<file path="src/rtl/mau_pkg.sv">
// Shared length codes, FSM state type and helpers for the memory access unit.
package mau_pkg;

   localparam int unsigned DATA_W = 32;
   localparam int unsigned ADDR_W = 32;

   localparam logic [1:0] LEN_X = 2'b00;
   localparam logic [1:0] LEN_B = 2'b01;
   localparam logic [1:0] LEN_H = 2'b10;
   localparam logic [1:0] LEN_W = 2'b11;

   typedef enum logic [1:0] {
      ST_IDLE,
      ST_ACCESS,
      ST_SPLIT,
      ST_RESP
   } mau_state_t;

   function automatic logic [2:0] len_bytes(input logic [1:0] len);
      case (len)
         LEN_B:   len_bytes = 3'd1;
         LEN_H:   len_bytes = 3'd2;
         LEN_W:   len_bytes = 3'd4;
         default: len_bytes = 3'd0;
      endcase
   endfunction

endpackage

</file>
<file path="src/rtl/mau_extend.sv">
// Sign/zero extension of the low byte or half of a load result; words pass through.
module mau_extend
   import mau_pkg::*;
(
   input  logic [DATA_W-1:0] data_i,
   input  logic [1:0]        len_i,
   input  logic              sign_i,
   output logic [DATA_W-1:0] ext_c
);

   always_comb begin
      ext_c = data_i;
      case (len_i)
         LEN_B:   ext_c = {{24{sign_i & data_i[7]}}, data_i[7:0]};
         LEN_H:   ext_c = {{16{sign_i & data_i[15]}}, data_i[15:0]};
         default: ext_c = data_i;
      endcase
   end

endmodule

</file>
<file path="src/rtl/mem_access_unit.sv">
// Load/store sequencer: one request per handshake, splits misaligned accesses
// into big-endian byte cycles, extends load data and returns one response.
module mem_access_unit
   import mau_pkg::*;
#(
   parameter bit                ALLOW_MISALIGN = 1'b1,
   parameter logic [ADDR_W-1:0] MEM_ADDR_LIMIT = 32'h0000_FFFF
) (
   input  logic              clk,
   input  logic              rst_n,
   input  logic              req_valid,
   output logic              req_ready,
   input  logic              req_wr,
   input  logic [1:0]        req_len,
   input  logic              req_sign,
   input  logic [ADDR_W-1:0] req_addr,
   input  logic [DATA_W-1:0] req_wdata,
   output logic              rsp_valid,
   input  logic              rsp_ready,
   output logic [DATA_W-1:0] rsp_rdata,
   output logic              rsp_err,
   output logic              mem_en,
   output logic              mem_wr,
   output logic [ADDR_W-1:0] mem_addr,
   output logic [1:0]        mem_len,
   output logic              mem_sign,
   output logic [DATA_W-1:0] mem_wdata,
   input  logic [DATA_W-1:0] mem_rdata
);

   mau_state_t        state_q, state_d;
   logic              wr_q, wr_d, sign_q, sign_d;
   logic [1:0]        len_q, len_d, cnt_q, cnt_d;
   logic [ADDR_W-1:0] addr_q, addr_d;
   logic [DATA_W-1:0] wdata_q, wdata_d, rdata_q, rdata_d;
   logic [23:0]       acc_q, acc_d;
   logic              err_q, err_d, rsp_valid_q, rsp_valid_d;
   logic              mem_en_q, mem_en_d, mem_wr_q, mem_wr_d;
   logic [ADDR_W-1:0] mem_addr_q, mem_addr_d;
   logic [1:0]        mem_len_q, mem_len_d;
   logic [DATA_W-1:0] mem_wdata_q, mem_wdata_d;

   logic              accept_c, req_mis_c, req_bad_c, last_c;
   logic [2:0]        req_n_c;
   logic [ADDR_W:0]   req_end_c;
   logic [DATA_W-1:0] acc_shift_c, ext_in_c, ext_c;

   // Byte idx of a right-justified word, returned right-justified.
   function automatic logic [DATA_W-1:0] sel_byte(input logic [DATA_W-1:0] w,
                                                  input logic [1:0] idx);
      logic [DATA_W-1:0] sh;
      sh = w >> {idx, 3'b000};
      return {24'h0, sh[7:0]};
   endfunction

   assign req_ready = rst_n && ((state_q == ST_IDLE) || (state_q == ST_RESP && rsp_ready));
   assign accept_c  = req_valid && req_ready;

   // End address at 33 bits so a carry out lands above the limit.
   assign req_n_c   = len_bytes(req_len);
   assign req_end_c = {1'b0, req_addr} + 33'(req_n_c) - 33'd1;
   assign req_mis_c = (req_len == LEN_H && req_addr[0]) ||
                      (req_len == LEN_W && req_addr[1:0] != 2'b00);
   assign req_bad_c = (req_len == LEN_X) || (req_end_c > {1'b0, MEM_ADDR_LIMIT}) ||
                      (req_mis_c && !ALLOW_MISALIGN);

   assign last_c      = (cnt_q == 2'(len_bytes(len_q) - 3'd1));
   assign acc_shift_c = {acc_q, mem_rdata[7:0]};
   assign ext_in_c    = (state_q == ST_SPLIT) ? acc_shift_c : mem_rdata;

   mau_extend u_extend (
      .data_i (ext_in_c),
      .len_i  (len_q),
      .sign_i (sign_q),
      .ext_c  (ext_c)
   );

   // Next state; memory strobes are built for the cycle being entered.
   always_comb begin
      state_d     = state_q;
      wr_d        = wr_q;
      len_d       = len_q;
      sign_d      = sign_q;
      addr_d      = addr_q;
      wdata_d     = wdata_q;
      cnt_d       = cnt_q;
      acc_d       = acc_q;
      rdata_d     = rdata_q;
      err_d       = err_q;
      rsp_valid_d = rsp_valid_q;
      mem_en_d    = 1'b0;
      mem_wr_d    = 1'b0;
      mem_addr_d  = '0;
      mem_len_d   = LEN_X;
      mem_wdata_d = '0;

      case (state_q)
         ST_ACCESS: begin
            state_d     = ST_RESP;
            rsp_valid_d = 1'b1;
            err_d       = 1'b0;
            rdata_d     = wr_q ? '0 : ext_c;
         end
         ST_SPLIT: begin
            acc_d = acc_shift_c[23:0];
            if (last_c) begin
               state_d     = ST_RESP;
               rsp_valid_d = 1'b1;
               err_d       = 1'b0;
               rdata_d     = wr_q ? '0 : ext_c;
            end else begin
               cnt_d       = cnt_q + 2'd1;
               mem_en_d    = 1'b1;
               mem_wr_d    = wr_q;
               mem_len_d   = LEN_B;
               mem_addr_d  = addr_q + 32'(cnt_q) + 32'd1;
               mem_wdata_d = sel_byte(wdata_q, 2'(len_bytes(len_q) - 3'(cnt_q) - 3'd2));
            end
         end
         ST_RESP: begin
            if (rsp_ready) begin
               state_d     = ST_IDLE;
               rsp_valid_d = 1'b0;
               err_d       = 1'b0;
               rdata_d     = '0;
            end
         end
         default: ;
      endcase

      if (accept_c) begin
         wr_d        = req_wr;
         len_d       = req_len;
         sign_d      = req_sign;
         addr_d      = req_addr;
         wdata_d     = req_wdata;
         cnt_d       = 2'd0;
         acc_d       = '0;
         rsp_valid_d = 1'b0;
         err_d       = 1'b0;
         rdata_d     = '0;
         if (req_bad_c) begin
            state_d     = ST_RESP;
            rsp_valid_d = 1'b1;
            err_d       = 1'b1;
         end else if (req_mis_c) begin
            state_d     = ST_SPLIT;
            mem_en_d    = 1'b1;
            mem_wr_d    = req_wr;
            mem_len_d   = LEN_B;
            mem_addr_d  = req_addr;
            mem_wdata_d = sel_byte(req_wdata, 2'(req_n_c - 3'd1));
         end else begin
            state_d     = ST_ACCESS;
            mem_en_d    = 1'b1;
            mem_wr_d    = req_wr;
            mem_len_d   = req_len;
            mem_addr_d  = req_addr;
            mem_wdata_d = req_wdata;
         end
      end
   end

   always_ff @(posedge clk or negedge rst_n) begin
      if (!rst_n) begin
         state_q     <= ST_IDLE;
         wr_q        <= 1'b0;
         len_q       <= LEN_X;
         sign_q      <= 1'b0;
         addr_q      <= '0;
         wdata_q     <= '0;
         cnt_q       <= 2'd0;
         acc_q       <= '0;
         rdata_q     <= '0;
         err_q       <= 1'b0;
         rsp_valid_q <= 1'b0;
         mem_en_q    <= 1'b0;
         mem_wr_q    <= 1'b0;
         mem_addr_q  <= '0;
         mem_len_q   <= LEN_X;
         mem_wdata_q <= '0;
      end else begin
         state_q     <= state_d;
         wr_q        <= wr_d;
         len_q       <= len_d;
         sign_q      <= sign_d;
         addr_q      <= addr_d;
         wdata_q     <= wdata_d;
         cnt_q       <= cnt_d;
         acc_q       <= acc_d;
         rdata_q     <= rdata_d;
         err_q       <= err_d;
         rsp_valid_q <= rsp_valid_d;
         mem_en_q    <= mem_en_d;
         mem_wr_q    <= mem_wr_d;
         mem_addr_q  <= mem_addr_d;
         mem_len_q   <= mem_len_d;
         mem_wdata_q <= mem_wdata_d;
      end
   end

   assign rsp_valid = rsp_valid_q;
   assign rsp_rdata = rdata_q;
   assign rsp_err   = err_q;
   assign mem_en    = mem_en_q;
   assign mem_wr    = mem_wr_q;
   assign mem_addr  = mem_addr_q;
   assign mem_len   = mem_len_q;
   assign mem_sign  = 1'b0;
   assign mem_wdata = mem_wdata_q;

endmodule

</file>
<file path="config.mk">
export PLATFORM = ihp-sg13g2
export DESIGN_NAME = mem_access_unit
export DESIGN_NICKNAME = d
export VERILOG_FILES = /design/src/rtl/mau_pkg.sv /design/src/rtl/mau_extend.sv /design/src/rtl/mem_access_unit.sv
export SDC_FILE = /design/constraint.sdc
export NUM_CORES = 1
export LEC_CHECK = 0
export ABC_CLOCK_PERIOD_IN_PS = 2780
export BUFFER_PORTS_ARGS = -buffer_cell sg13g2_buf_1
export CORE_AREA = 22 22 210 213
export DETAILED_ROUTE_END_ITERATION = 10
export DIE_AREA = 0 0 232 235
export HOLD_SLACK_MARGIN = 0.12
export PLACE_DENSITY = 0.83
export SLEW_MARGIN = 20
export SYNTH_ARGS = -nofsm -noshare
export SYNTH_HDL_FRONTEND = slang
export SYNTH_SLANG_ARGS = --single-unit
</file>
<file path="constraint.sdc">
create_clock -name clk -period 2.78 [get_ports clk]
set_input_delay 0 -clock clk [delete_from_list [all_inputs] [get_ports clk]]
set_output_delay 0 -clock clk [all_outputs]
set_load 0.05 [all_outputs]
</file>
==> results of run 1 <==
stage by stage:
step	cells	total power [W]	utilization [%]
final	1631	0.0115	69.9
after floorplan	1241	0.00789	-
after CTS	1631	0.0114	69.9
after detailed placement	1476	0.00877	61.0
after global placement	1476	0.00866	61.0
after global routing	1631	0.0120	69.9
worst min-delay path by stage:
stage | endpoint | cells after the start | start
after floorplan | mem_wdata[10] | 1 | req_wdata[10]
after global placement | mem_wdata[17] | 2 | req_wdata[17]
after detailed placement | mem_wdata[17] | 2 | req_wdata[17]
after CTS | addr_q[18] | 4 | req_addr[18]
after global routing | mem_wdata[31] | 2 | rst_n
final | mem_wdata[15] | 2 | rst_n
routing by layer:
metal	routed length, um	vias to the layer above	global-route usage (%)
Metal1	-	5191	-
Metal2	25500	5067	30.7
Metal3	21100	455	17.7
Metal4	2620	4	0.472
Metal5	25	-	0
cell type report:
cell class                      instances  area (um^2)  share of cell area (%)
Timing Repair Buffer                  443         4140                    16.7
Clock buffer                           49         1500                    6.06
Multi-Input combinational cell        880         9120                    36.8
Inverter                               54          294                    1.18
Sequential cell                       198         9700                    39.1
Tie cell                                1         7.26                  0.0293
Clock inverter                          6         32.7                   0.132
worst reg2reg max path: stages (launching register included):
cell and delay, ps:
dfrbpq_1 270, o21ai_1 100, a21oi_1 220, nand4_1 280, nor4_2 370, nand3_1 320
nor3_1 280, nand2_1 130, nand3_1 70, o21ai_1 50
synth_stat cells (8+ instances only):
cell / number / area share, %
o21ai_1: 96 / 4.3
nand3_1: 45 / 2.0
inv_1: 54 / 1.5
buf_4: 10 / 0.72
and3_1: 9 / 0.57
xor2_1: 17 / 1.2
nor2b_1: 28 / 1.3
buf_1: 74 / 2.7
a21o_1: 36 / 2.3
mux2_1: 71 / 6.4
dfrbpq_1: 198 / 48
nor2_1: 74 / 2.7
and2_1: 52 / 2.3
a22oi_1: 18 / 0.97
or3_1: 9 / 0.57
and4_1: 19 / 1.4
xnor2_1: 27 / 1.9
nor4_1: 8 / 0.43
nand2_1: 144 / 5.2
nand4_1: 16 / 0.86
a21oi_1: 115 / 5.2
buf_2: 16 / 0.72
a221oi_1: 9 / 0.65
or2_1: 11 / 0.49
nand2b_1: 8 / 0.36
nor3_1: 40 / 1.8
nor4_2: 11 / 1.2
logic make-up after synthesis:
family | count (synthesis) | synth area share [%]
other | 1 | 0.0359
AND/OR/NAND/NOR | 488 | 22.0
XOR/XNOR | 44 | 3.16
multiplexers | 71 | 6.38
buffers and inverters | 162 | 6.81
AO/OA/AOI/OAI | 277 | 13.6
flip-flops | 198 | 48.0
flip-flops by register name, indices dropped and copies added, names as in the netlist:
name       flops
cnt_q          2
rsp_valid      1
sign_q         1
wr_q           1
acc_q         24
rsp_err        1
addr_q        32
state_q        2
mem_addr      32
len_q          2
mem_wdata     32
wdata_q       32
mem_len        2
mem_en         1
mem_wr         1
rsp_rdata     32
power groups by stage:
stage | clock, W | sequential (W) | combinational [W]
2_1_floorplan | 0 | 0.00599 | 0.00190
3_3_place_gp | 0 | 0.00560 | 0.00306
3_5_place_dp | 0 | 0.00562 | 0.00314
4_1_cts | 0.00260 | 0.00559 | 0.00325
5_1_grt | 0.00275 | 0.00568 | 0.00359
6_report | 0.00260 | 0.00561 | 0.00331
repair_timing:
action	CTS	global route
hold buffers	100	0
endpoints found under the setup margin	0	0
endpoints found under the hold margin	160	0
==> results.toml, run 1 <==
[status]
violations = "max-fanout violations"
status = "complete, but fails checks"

[die]
die_y_um = 235
dieWidth_um = 232
start_util_pct = 57.0
ios = 208
tap_cells = 0
core_area_mm2 = 0.0355
design.die.area_mm2 = 0.0545
rows = 50

[power]
vdd_ir_drop_max_mv = 6.48
power_density_mw_per_mm2 = 465
clockPowerShare_pct = 22.6
p_comb_share_pct = 28.7
pwr-share-seq_pct = 48.7
p_int_w = 0.00820
power.switching_w = 0.00332
p_leak_nw = 856
swShare_pct = 28.8

[routing]
dr.pass1.iters = 5
first_iter_violations = 741
drtAntennaViolNets = 0
viasPerCell = 6.57
vias = 10717
wl_per_cell_um = 30.2
totalWireLength_um = 49300
drc = 0

[clock_tree]
tritoncts = "done"
clock-sinks = 198
htreeDepth = 5
clock_path_buffers = 3
cts_buffers = 49
cts_setup_buffers = 0
clk_latency_ps = 380
cts_root_buf = "buf_8"
ctsResizeCount = 0
cts.clk_slew.worst_paths_ps = 30

[global_routing]
grt_use_total_pct = 11.8
grt_pass1_wl_um = 74900
antenna_found_initial = 0
globalRouteOverflowTotal = 0
grt_max_degree = 17
grt_pass1_vias = 10593

[logic_synthesis]
syn_area_per_cell_um2 = 16.3
ys.flop_type = "dfrbpq_1"
ys.warnings.count = 1
yosysSeqAreaShare_pct = 48.0
synthCells = 1241
syn_nets = 1345
synth.distinct_cells = 36
netlist_area_mm2 = 0.0202
ys_seq_elements = 198

[critical_path]
r2r-end = "mem_addr[27]"
cp-end-kind = "flip-flop"
path_buf_inv = 3
path_delay_family = "compound AO/OA/AOI/OAI gates"
crit_end = "mem_wdata[0]"
reg2reg_from = "cnt_q[0]"
cp-start-kind = "input port"
crit_type = "input port to flip-flop"
critPathMaxFanout = 8
cp.required_ps = 3010
cp.arrival_ps = 2720
worstRegToRegCells = 9
cp_slowest_stage_delay_ps = 390
crit_cells = 12
path_cells = "dlygate4sd3_1 -> buf_1 -> a21oi_2 -> o21ai_1 -> a21o_1 -> nand3_1 -> a21o_1 -> mux2_1 -> a21oi_2 -> nand4_1 -> buf_2 -> o21ai_1"
critPathLaunch = "req_len[0]"
rrSetupSlack_ps = 570
cpMaxStageDelayCell = "nand4_1"

[final_layout]
layout_common_cells = "buf_1, dfrbpq_1, nand2_1"
area.growth.synth_to_final_pct = 22.8
antenna_cells = 0
final.fill_count = 1564
final_common_cell = "buf_1"
finalInstanceArea_mm2 = 0.0248
num-nets-final = 1731
layout-drive-gt1-share_pct = 4.41

[sta]
slew_headroom_pct = 74.2
slew_viol_final = 0
fin_hold_ws_ps = 115
setup_viol = 0
tns_ps = 0
rsz0062_at_grt = "no"
timing.fmax_mhz = 403
finClkSkew_ps = 9.80
timing.final.crit_share_pct = 89.3
hold_violations = 0
tightest_slew_ps = 646
min_period_ps = 2480
setup_slack_ps = 297
drv_fanout = 1

[place]
gp_congestion = 0.593
io_buffers = 206
dp_hpwl_um = 35700
placed_area_mm2 = 0.0216
pre_cts_slack_ps = 345

[flow_run]
cap_violations = 0

[worst_hold_path]
min_path_type = "input port to asynchronous set/reset pin"
No activity file was read; power rests on OpenSTA's default activity.
==> inputs of run 2 (changes only) <==
--- a/config.mk
+++ b/config.mk
@@ -5,13 +5,14 @@
 export SDC_FILE = /design/constraint.sdc
 export NUM_CORES = 1
 export LEC_CHECK = 0
+export ABC_AREA = 1
 export ABC_CLOCK_PERIOD_IN_PS = 2780
 export BUFFER_PORTS_ARGS = -buffer_cell sg13g2_buf_1
-export CORE_AREA = 22 22 210 213
+export CORE_AREA = 22 22 204 207
 export DETAILED_ROUTE_END_ITERATION = 10
-export DIE_AREA = 0 0 232 235
+export DIE_AREA = 0 0 226 229
 export HOLD_SLACK_MARGIN = 0.12
-export PLACE_DENSITY = 0.83
+export PLACE_DENSITY = 0.84
 export SLEW_MARGIN = 20
 export SYNTH_ARGS = -nofsm -noshare
 export SYNTH_HDL_FRONTEND = slang
==> run 2 against run 1 <==
  * Sequential cell count unchanged
  * The run still ends with max-fanout violations unresolved
  * Wire length fell by 0.18%
  * Sequential power fell by 0.9%
  * Highest routed layer unchanged
  * Critical endpoint is now mem_addr[31]
==> results.toml, run 2 <==
[routing]
routedLengthmetal2_um = 25000
wl_per_cell_um = 28.4
dr.pass1.iters = 5
wl_metal4_um = 4380
drtAntennaViolNets = 0
first_iter_violations = 698
totalWireLength_um = 49200
vias = 10847
drc = 0
wl_metal3_um = 19700
viasPerCell = 6.26

[sta]
setup_viol = 0
drv_fanout = 1
timing.final.crit_share_pct = 91.0
finClkSkew_ps = 12.8
slew_headroom_pct = 74.0
fin_hold_ws_ps = 164
min_period_ps = 2530
timing.fmax_mhz = 395
slew_viol_final = 0
tightest_slew_ps = 651
hold_violations = 0
tns_ps = 0

[critical_path]
rrSetupSlack_ps = 250
path_cells = "xor2_1 -> nand2_2 -> nand2_2 -> nand4_1 -> nor3_2 -> nand4_1 -> buf_2 -> nor3_2 -> nand4_1 -> nor3_2 -> nand4_1 -> nor3_2 -> nand2_2 -> nor2b_2 -> nand3_1 -> a21oi_1"
cpMaxStageDelayCell = "dfrbpq_1"
crit_type = "flip-flop to flip-flop"
cp-start-kind = "flip-flop"
cp.required_ps = 3030
r2r-end = "mem_addr[31]"
worstRegToRegCells = 16
critPathMaxFanout = 6
cp_slowest_stage_delay_ps = 250
critPathLaunch = "cnt_q[1]"
reg2reg_from = "cnt_q[1]"
cp-end-kind = "flip-flop"
crit_end = "mem_addr[31]"
cp.arrival_ps = 2780

[power]
p_leak_nw = 746
power_density_mw_per_mm2 = 490
vdd_ir_drop_max_mv = 9.30

[logic_synthesis]
syn_nets = 1426
ys_seq_elements = 198
synth_most_common_cell = "nand2_1"
ys.flop_type = "dfrbpq_1"
yosysSeqAreaShare_pct = 51.2
syn_area_per_cell_um2 = 14.3
synth.area.top_cells = "dfrbpq_1, nand2_1, o21ai_1"
yosys-top-cells-count = "nand2_1, o21ai_1, dfrbpq_1"
netlist_area_mm2 = 0.0189
synthCells = 1322
yosys.area.top_type = "dfrbpq_1"
netlist.area_leader.share_pct = 51.2
synth.distinct_cells = 26
ys.warnings.count = 1

[die]
rows = 48
ios = 208
core_area_mm2 = 0.0330
tap_cells = 0
dieWidth_um = 226
design.die.area_mm2 = 0.0518
die_y_um = 229
start_util_pct = 57.4

[worst_hold_path]
min_path_type = "input port to flip-flop"
min_from = "req_wdata[22]"

[final_layout]
antenna_cells = 0
layout-drive-gt1-share_pct = 3.98
final_common_cell = "buf_1"
area.growth.synth_to_final_pct = 26.8
instances_no_fill = 1734
layout_common_cells = "buf_1, nand2_1, o21ai_1"
num-nets-final = 1834

[clock_tree]
cts_buffers = 49
cts_root_buf = "buf_8"
clk_latency_ps = 380
htreeDepth = 5
cts.clk_slew.worst_paths_ps = 30
clock_path_buffers = 3
tritoncts = "done"
clock-sinks = 198

[global_routing]
globalRouteOverflowTotal = 0
antenna_found_initial = 0
grt_pass1_vias = 10490
grt_max_degree = 17
grt_use_total_pct = 12.6
grt_pass1_wl_um = 74200

[place]
placed_cells = 1569
dp_hpwl_um = 34500
io_buffers = 206
gp_congestion = 0.593

[flow_run]
cap_violations = 0

[status]
violations = "max-fanout violations"
status = "complete, but fails checks"
-- run 2: changes by cell type in the layout (fill, tap and decap cells not counted), moves of 11 or more --
cell	previous run	this run
buf_1	339	315
and4_1	19	0
or2_1	11	0
inv_1	60	190
mux2_1	71	9
a21oi_1	115	47
o21ai_1	96	209
nand2b_1	8	21
nand2_1	144	294
a21o_1	36	11
and2_1	52	17
nor2b_1	28	10
-- run 2: layout make-up --
cell class / count / area, um^2
Sequential cell: 198 / 9700
Fill cell: 1414 / 8980
Multi-Input combinational cell: 873 / 7740
Timing Repair Buffer: 423 / 4040
Clock buffer: 49 / 1500
Inverter: 184 / 1000
Clock inverter: 6 / 32.7
Tie cell: 1 / 7.26
-- run 2: worst min path at each step --
stage | end | cells after the start
after CTS | mem_wdata[20] | 4
after detailed placement | mem_wdata[22] | 3
after global placement | mem_wdata[22] | 3
after global routing | mem_wdata[22] | 4
after floorplan | acc_q[0] | 0
final | mem_wdata[22] | 4
-- run 2: per-layer routing --
metal	GRT usage [%]	share of wire (%)	vias up
Metal1	-	-	5214
Metal2	33.0	51	5003
Metal3	17.5	40	622
Metal4	1.82	8.9	8
Metal5	0	0.13	-
-- run 2: metrics by stage --
stage | util, % | cell area (um^2) | setup slack, ps | power, W
final | 72.8 | 24000 | 250 | 0.0118
after global routing | 72.8 | 24000 | -4.78 | 0.0123
after CTS | 72.6 | 24000 | 128 | 0.0116
after detailed placement | 62.8 | 20700 | 273 | 0.00894
after global placement | 62.8 | 20700 | 441 | 0.00882
after floorplan | - | 18900 | 583 | 0.00789
-- run 2: critical path: cells and delay by family, from the launching register on --
family	cells	cell delay (ps)
xor+xnor	1	180
simple gates	13	1810
flops	1	250
compound gates	1	70
buf+inv	1	120
-- run 2: cell families after synthesis --
| logic type | Yosys count | share of synthesized area (%) |
|---|---|---|
| flip-flops | 198 | 51.2 |
| other | 1 | 0.0383 |
| buffers and inverters | 250 | 7.94 |
| AO/OA/AOI/OAI | 276 | 13.5 |
| multiplexers | 9 | 0.862 |
| AND/OR/NAND/NOR | 546 | 23.2 |
| XOR/XNOR | 42 | 3.22 |
-- run 2: power breakdown --
part           total, W  switching (W)  internal, W
logic           0.00362        0.00251      0.00111
registers       0.00556       0.000344      0.00521
clock network   0.00261       0.000890      0.00172
-- run 2: what timing repair did --
action / in CTS / in global routing
gates resized for setup: 0 / 1
hold buffers: 104 / 0
setup endpoints to repair: 0 / 14
endpoints found under the hold margin: 166 / 0
setup buffers: 0 / 6
==> inputs of run 3 (changes only) <==
--- a/config.mk
+++ b/config.mk
@@ -6,12 +6,13 @@
 export NUM_CORES = 1
 export LEC_CHECK = 0
 export ABC_AREA = 1
-export ABC_CLOCK_PERIOD_IN_PS = 2780
 export BUFFER_PORTS_ARGS = -buffer_cell sg13g2_buf_1
 export CORE_AREA = 22 22 204 207
+export CTS_CLUSTER_SIZE = 5
 export DETAILED_ROUTE_END_ITERATION = 10
 export DIE_AREA = 0 0 226 229
 export HOLD_SLACK_MARGIN = 0.12
+export MAX_ROUTING_LAYER = Metal4
 export PLACE_DENSITY = 0.84
 export SLEW_MARGIN = 20
 export SYNTH_ARGS = -nofsm -noshare
==> run 3 against run 2 <==
  * The run still ends with max-fanout violations unresolved
  * Largest power group unchanged
  * Fmax grew 0.43%
  * Non-clock buffer count is the same
  * Utilization is the same
  * Global-route usage grew 4.9 points
  * Final area is the same
  * Via count shrank 0.77%
  * Wire length shrank 0.22%
  * Total power is essentially flat
  * Sequential power is essentially flat
  * Sequential cell count is the same
==> results.toml, run 3 (synthesis gave the netlist of run 2 again) <==
[routing]
viasPerCell = 6.21
drtAntennaViolNets = 0
drc = 0
wl_per_cell_um = 28.3
dr.pass1.iters = 5
vias = 10763
first_iter_violations = 652
totalWireLength_um = 49100

[power]
power.switching_w = 0.00374
p_comb_share_pct = 30.7
p_total_w = 0.0118
clockPowerShare_pct = 22.1
pwr-share-seq_pct = 47.2
p_leak_nw = 746
p_int_w = 0.00804
swShare_pct = 31.8
power_density_mw_per_mm2 = 490
vdd_ir_drop_max_mv = 9.31

[sta]
setup_viol = 0
drv_fanout = 1
setup_slack_ps = 261
finClkSkew_ps = 12.8
slew_headroom_pct = 73.0
timing.fmax_mhz = 397
timing.final.crit_share_pct = 90.6
tightest_slew_ps = 678
hold_violations = 0
slew_viol_final = 0
min_period_ps = 2520

[final_layout]
num-nets-final = 1834
antenna_cells = 0
layout-drive-gt1-share_pct = 3.98
regArea_mm2 = 0.00970
final_common_cell = "buf_1"
multiInputGateArea_mm2 = 0.00774
final.fill_count = 1414
area.growth.synth_to_final_pct = 26.8
finalInstanceArea_mm2 = 0.0240
layout_common_cells = "buf_1, nand2_1, o21ai_1"
fin_util_pct = 72.8

[global_routing]
grt_max_degree = 17
grt_pass1_vias = 10561
grt_use_total_pct = 17.5
antenna_found_initial = 0
globalRouteOverflowTotal = 0
grt_pass1_wl_um = 74400

[die]
core_area_mm2 = 0.0330
rows = 48
start_util_pct = 57.4
dieWidth_um = 226
ios = 208
design.die.area_mm2 = 0.0518
tap_cells = 0
die_y_um = 229

[critical_path]
cp-start-kind = "input port"
path_buf_inv = 4
cpMostUsedCell = "nand2_1"
cpMaxStageDelayCell = "dlygate4sd3_1"
rrSetupSlack_ps = 260
cp.arrival_ps = 2730
critPathMaxFanout = 8
path_delay_family = "simple AND/OR/NAND/NOR gates"
crit_type = "input port to flip-flop"
worstRegToRegCells = 16
cp.required_ps = 2990
cp_slowest_stage_delay_ps = 360
reg2reg_from = "cnt_q[1]"
critPathLaunch = "req_len[1]"
crit_end = "mem_wdata[12]"
crit_cells = 27
cp-end-kind = "flip-flop"
r2r-end = "mem_addr[31]"

[clock_tree]
htreeDepth = 5
cts.clk_slew.worst_paths_ps = 30
clock-sinks = 198
cts_root_buf = "buf_8"
cts_buffers = 49
clk_latency_ps = 380
tritoncts = "done"
clock_path_buffers = 3

[place]
placed_area_mm2 = 0.0207
pre_cts_slack_ps = 273
gp_congestion = 0.723
dp_hpwl_um = 34500
io_buffers = 206

[status]
violations = "max-fanout violations"
status = "complete, but fails checks"

[flow_run]
cap_violations = 0

[worst_hold_path]
hold_depth = 4
min_from = "req_wdata[22]"
min_path_type = "input port to flip-flop"
[run 3: final cells by class]
type                            instances  share of cell area, %
Tie cell                                1                 0.0302
Timing Repair Buffer                  423                   16.8
Inverter                              184                   4.17
Multi-Input combinational cell        873                   32.2
Clock inverter                          6                  0.136
Sequential cell                       198                   40.4
Clock buffer                           49                   6.26
[run 3: per-stage QoR]
| stage | setup TNS, ps | cells | hold slack (ps) |
|---|---|---|---|
| after floorplan | 0 | 1322 | 97.0 |
| after global placement | 0 | 1569 | 172 |
| after detailed placement | 0 | 1569 | 175 |
| after CTS | 0 | 1728 | 147 |
| after global routing | -6.21 | 1734 | 147 |
| final | 0 | 1734 | 166 |
[run 3: power by group through the flow]
stage / sequential [W] / combinational (W) / clock (W)
after floorplan: 0.00597 / 0.00192 / 0
after global placement: 0.00555 / 0.00327 / 0
after detailed placement: 0.00557 / 0.00337 / 0
after CTS: 0.00554 / 0.00351 / 0.00259
after global routing: 0.00562 / 0.00394 / 0.00273
final: 0.00556 / 0.00362 / 0.00260
[run 3: metal layers]
| layer | GRT usage [%] | vias to the layer above | wire, um | part of all wire (%) |
|---|---|---|---|---|
| Metal5 | - | - | 0 | 0 |
| Metal4 | 1.69 | 0 | 4150 | 8.5 |
| Metal3 | 17.5 | 578 | 19700 | 40 |
| Metal2 | 33.2 | 4970 | 25200 | 51 |
| Metal1 | - | 5215 | - | - |
[run 3: what timing repair did]
| action | CTS | global route |
|---|---|---|
| endpoints found under the hold margin | 166 | 0 |
| hold buffers | 104 | 0 |
| setup buffers | 0 | 6 |
| resized for setup | 0 | 1 |
| setup endpoints to repair | 0 | 14 |
[run 3: worst min path at each step]
stage                         end  slack (ps)
floorplan                acc_q[0]         100
finish              mem_wdata[22]         170
detailed placement  mem_wdata[22]         170
CTS                 mem_wdata[20]         150
global placement    mem_wdata[22]         170
global route        mem_wdata[22]         150
[run 3: worst register-to-register path, delay by kind of cell (launching register included)]
| family | cells | stage delay, ps |
|---|---|---|
| compound gates | 1 | 80 |
| xor+xnor | 1 | 180 |
| buf+inv | 1 | 120 |
| flops | 1 | 240 |
| simple gates | 13 | 1790 |
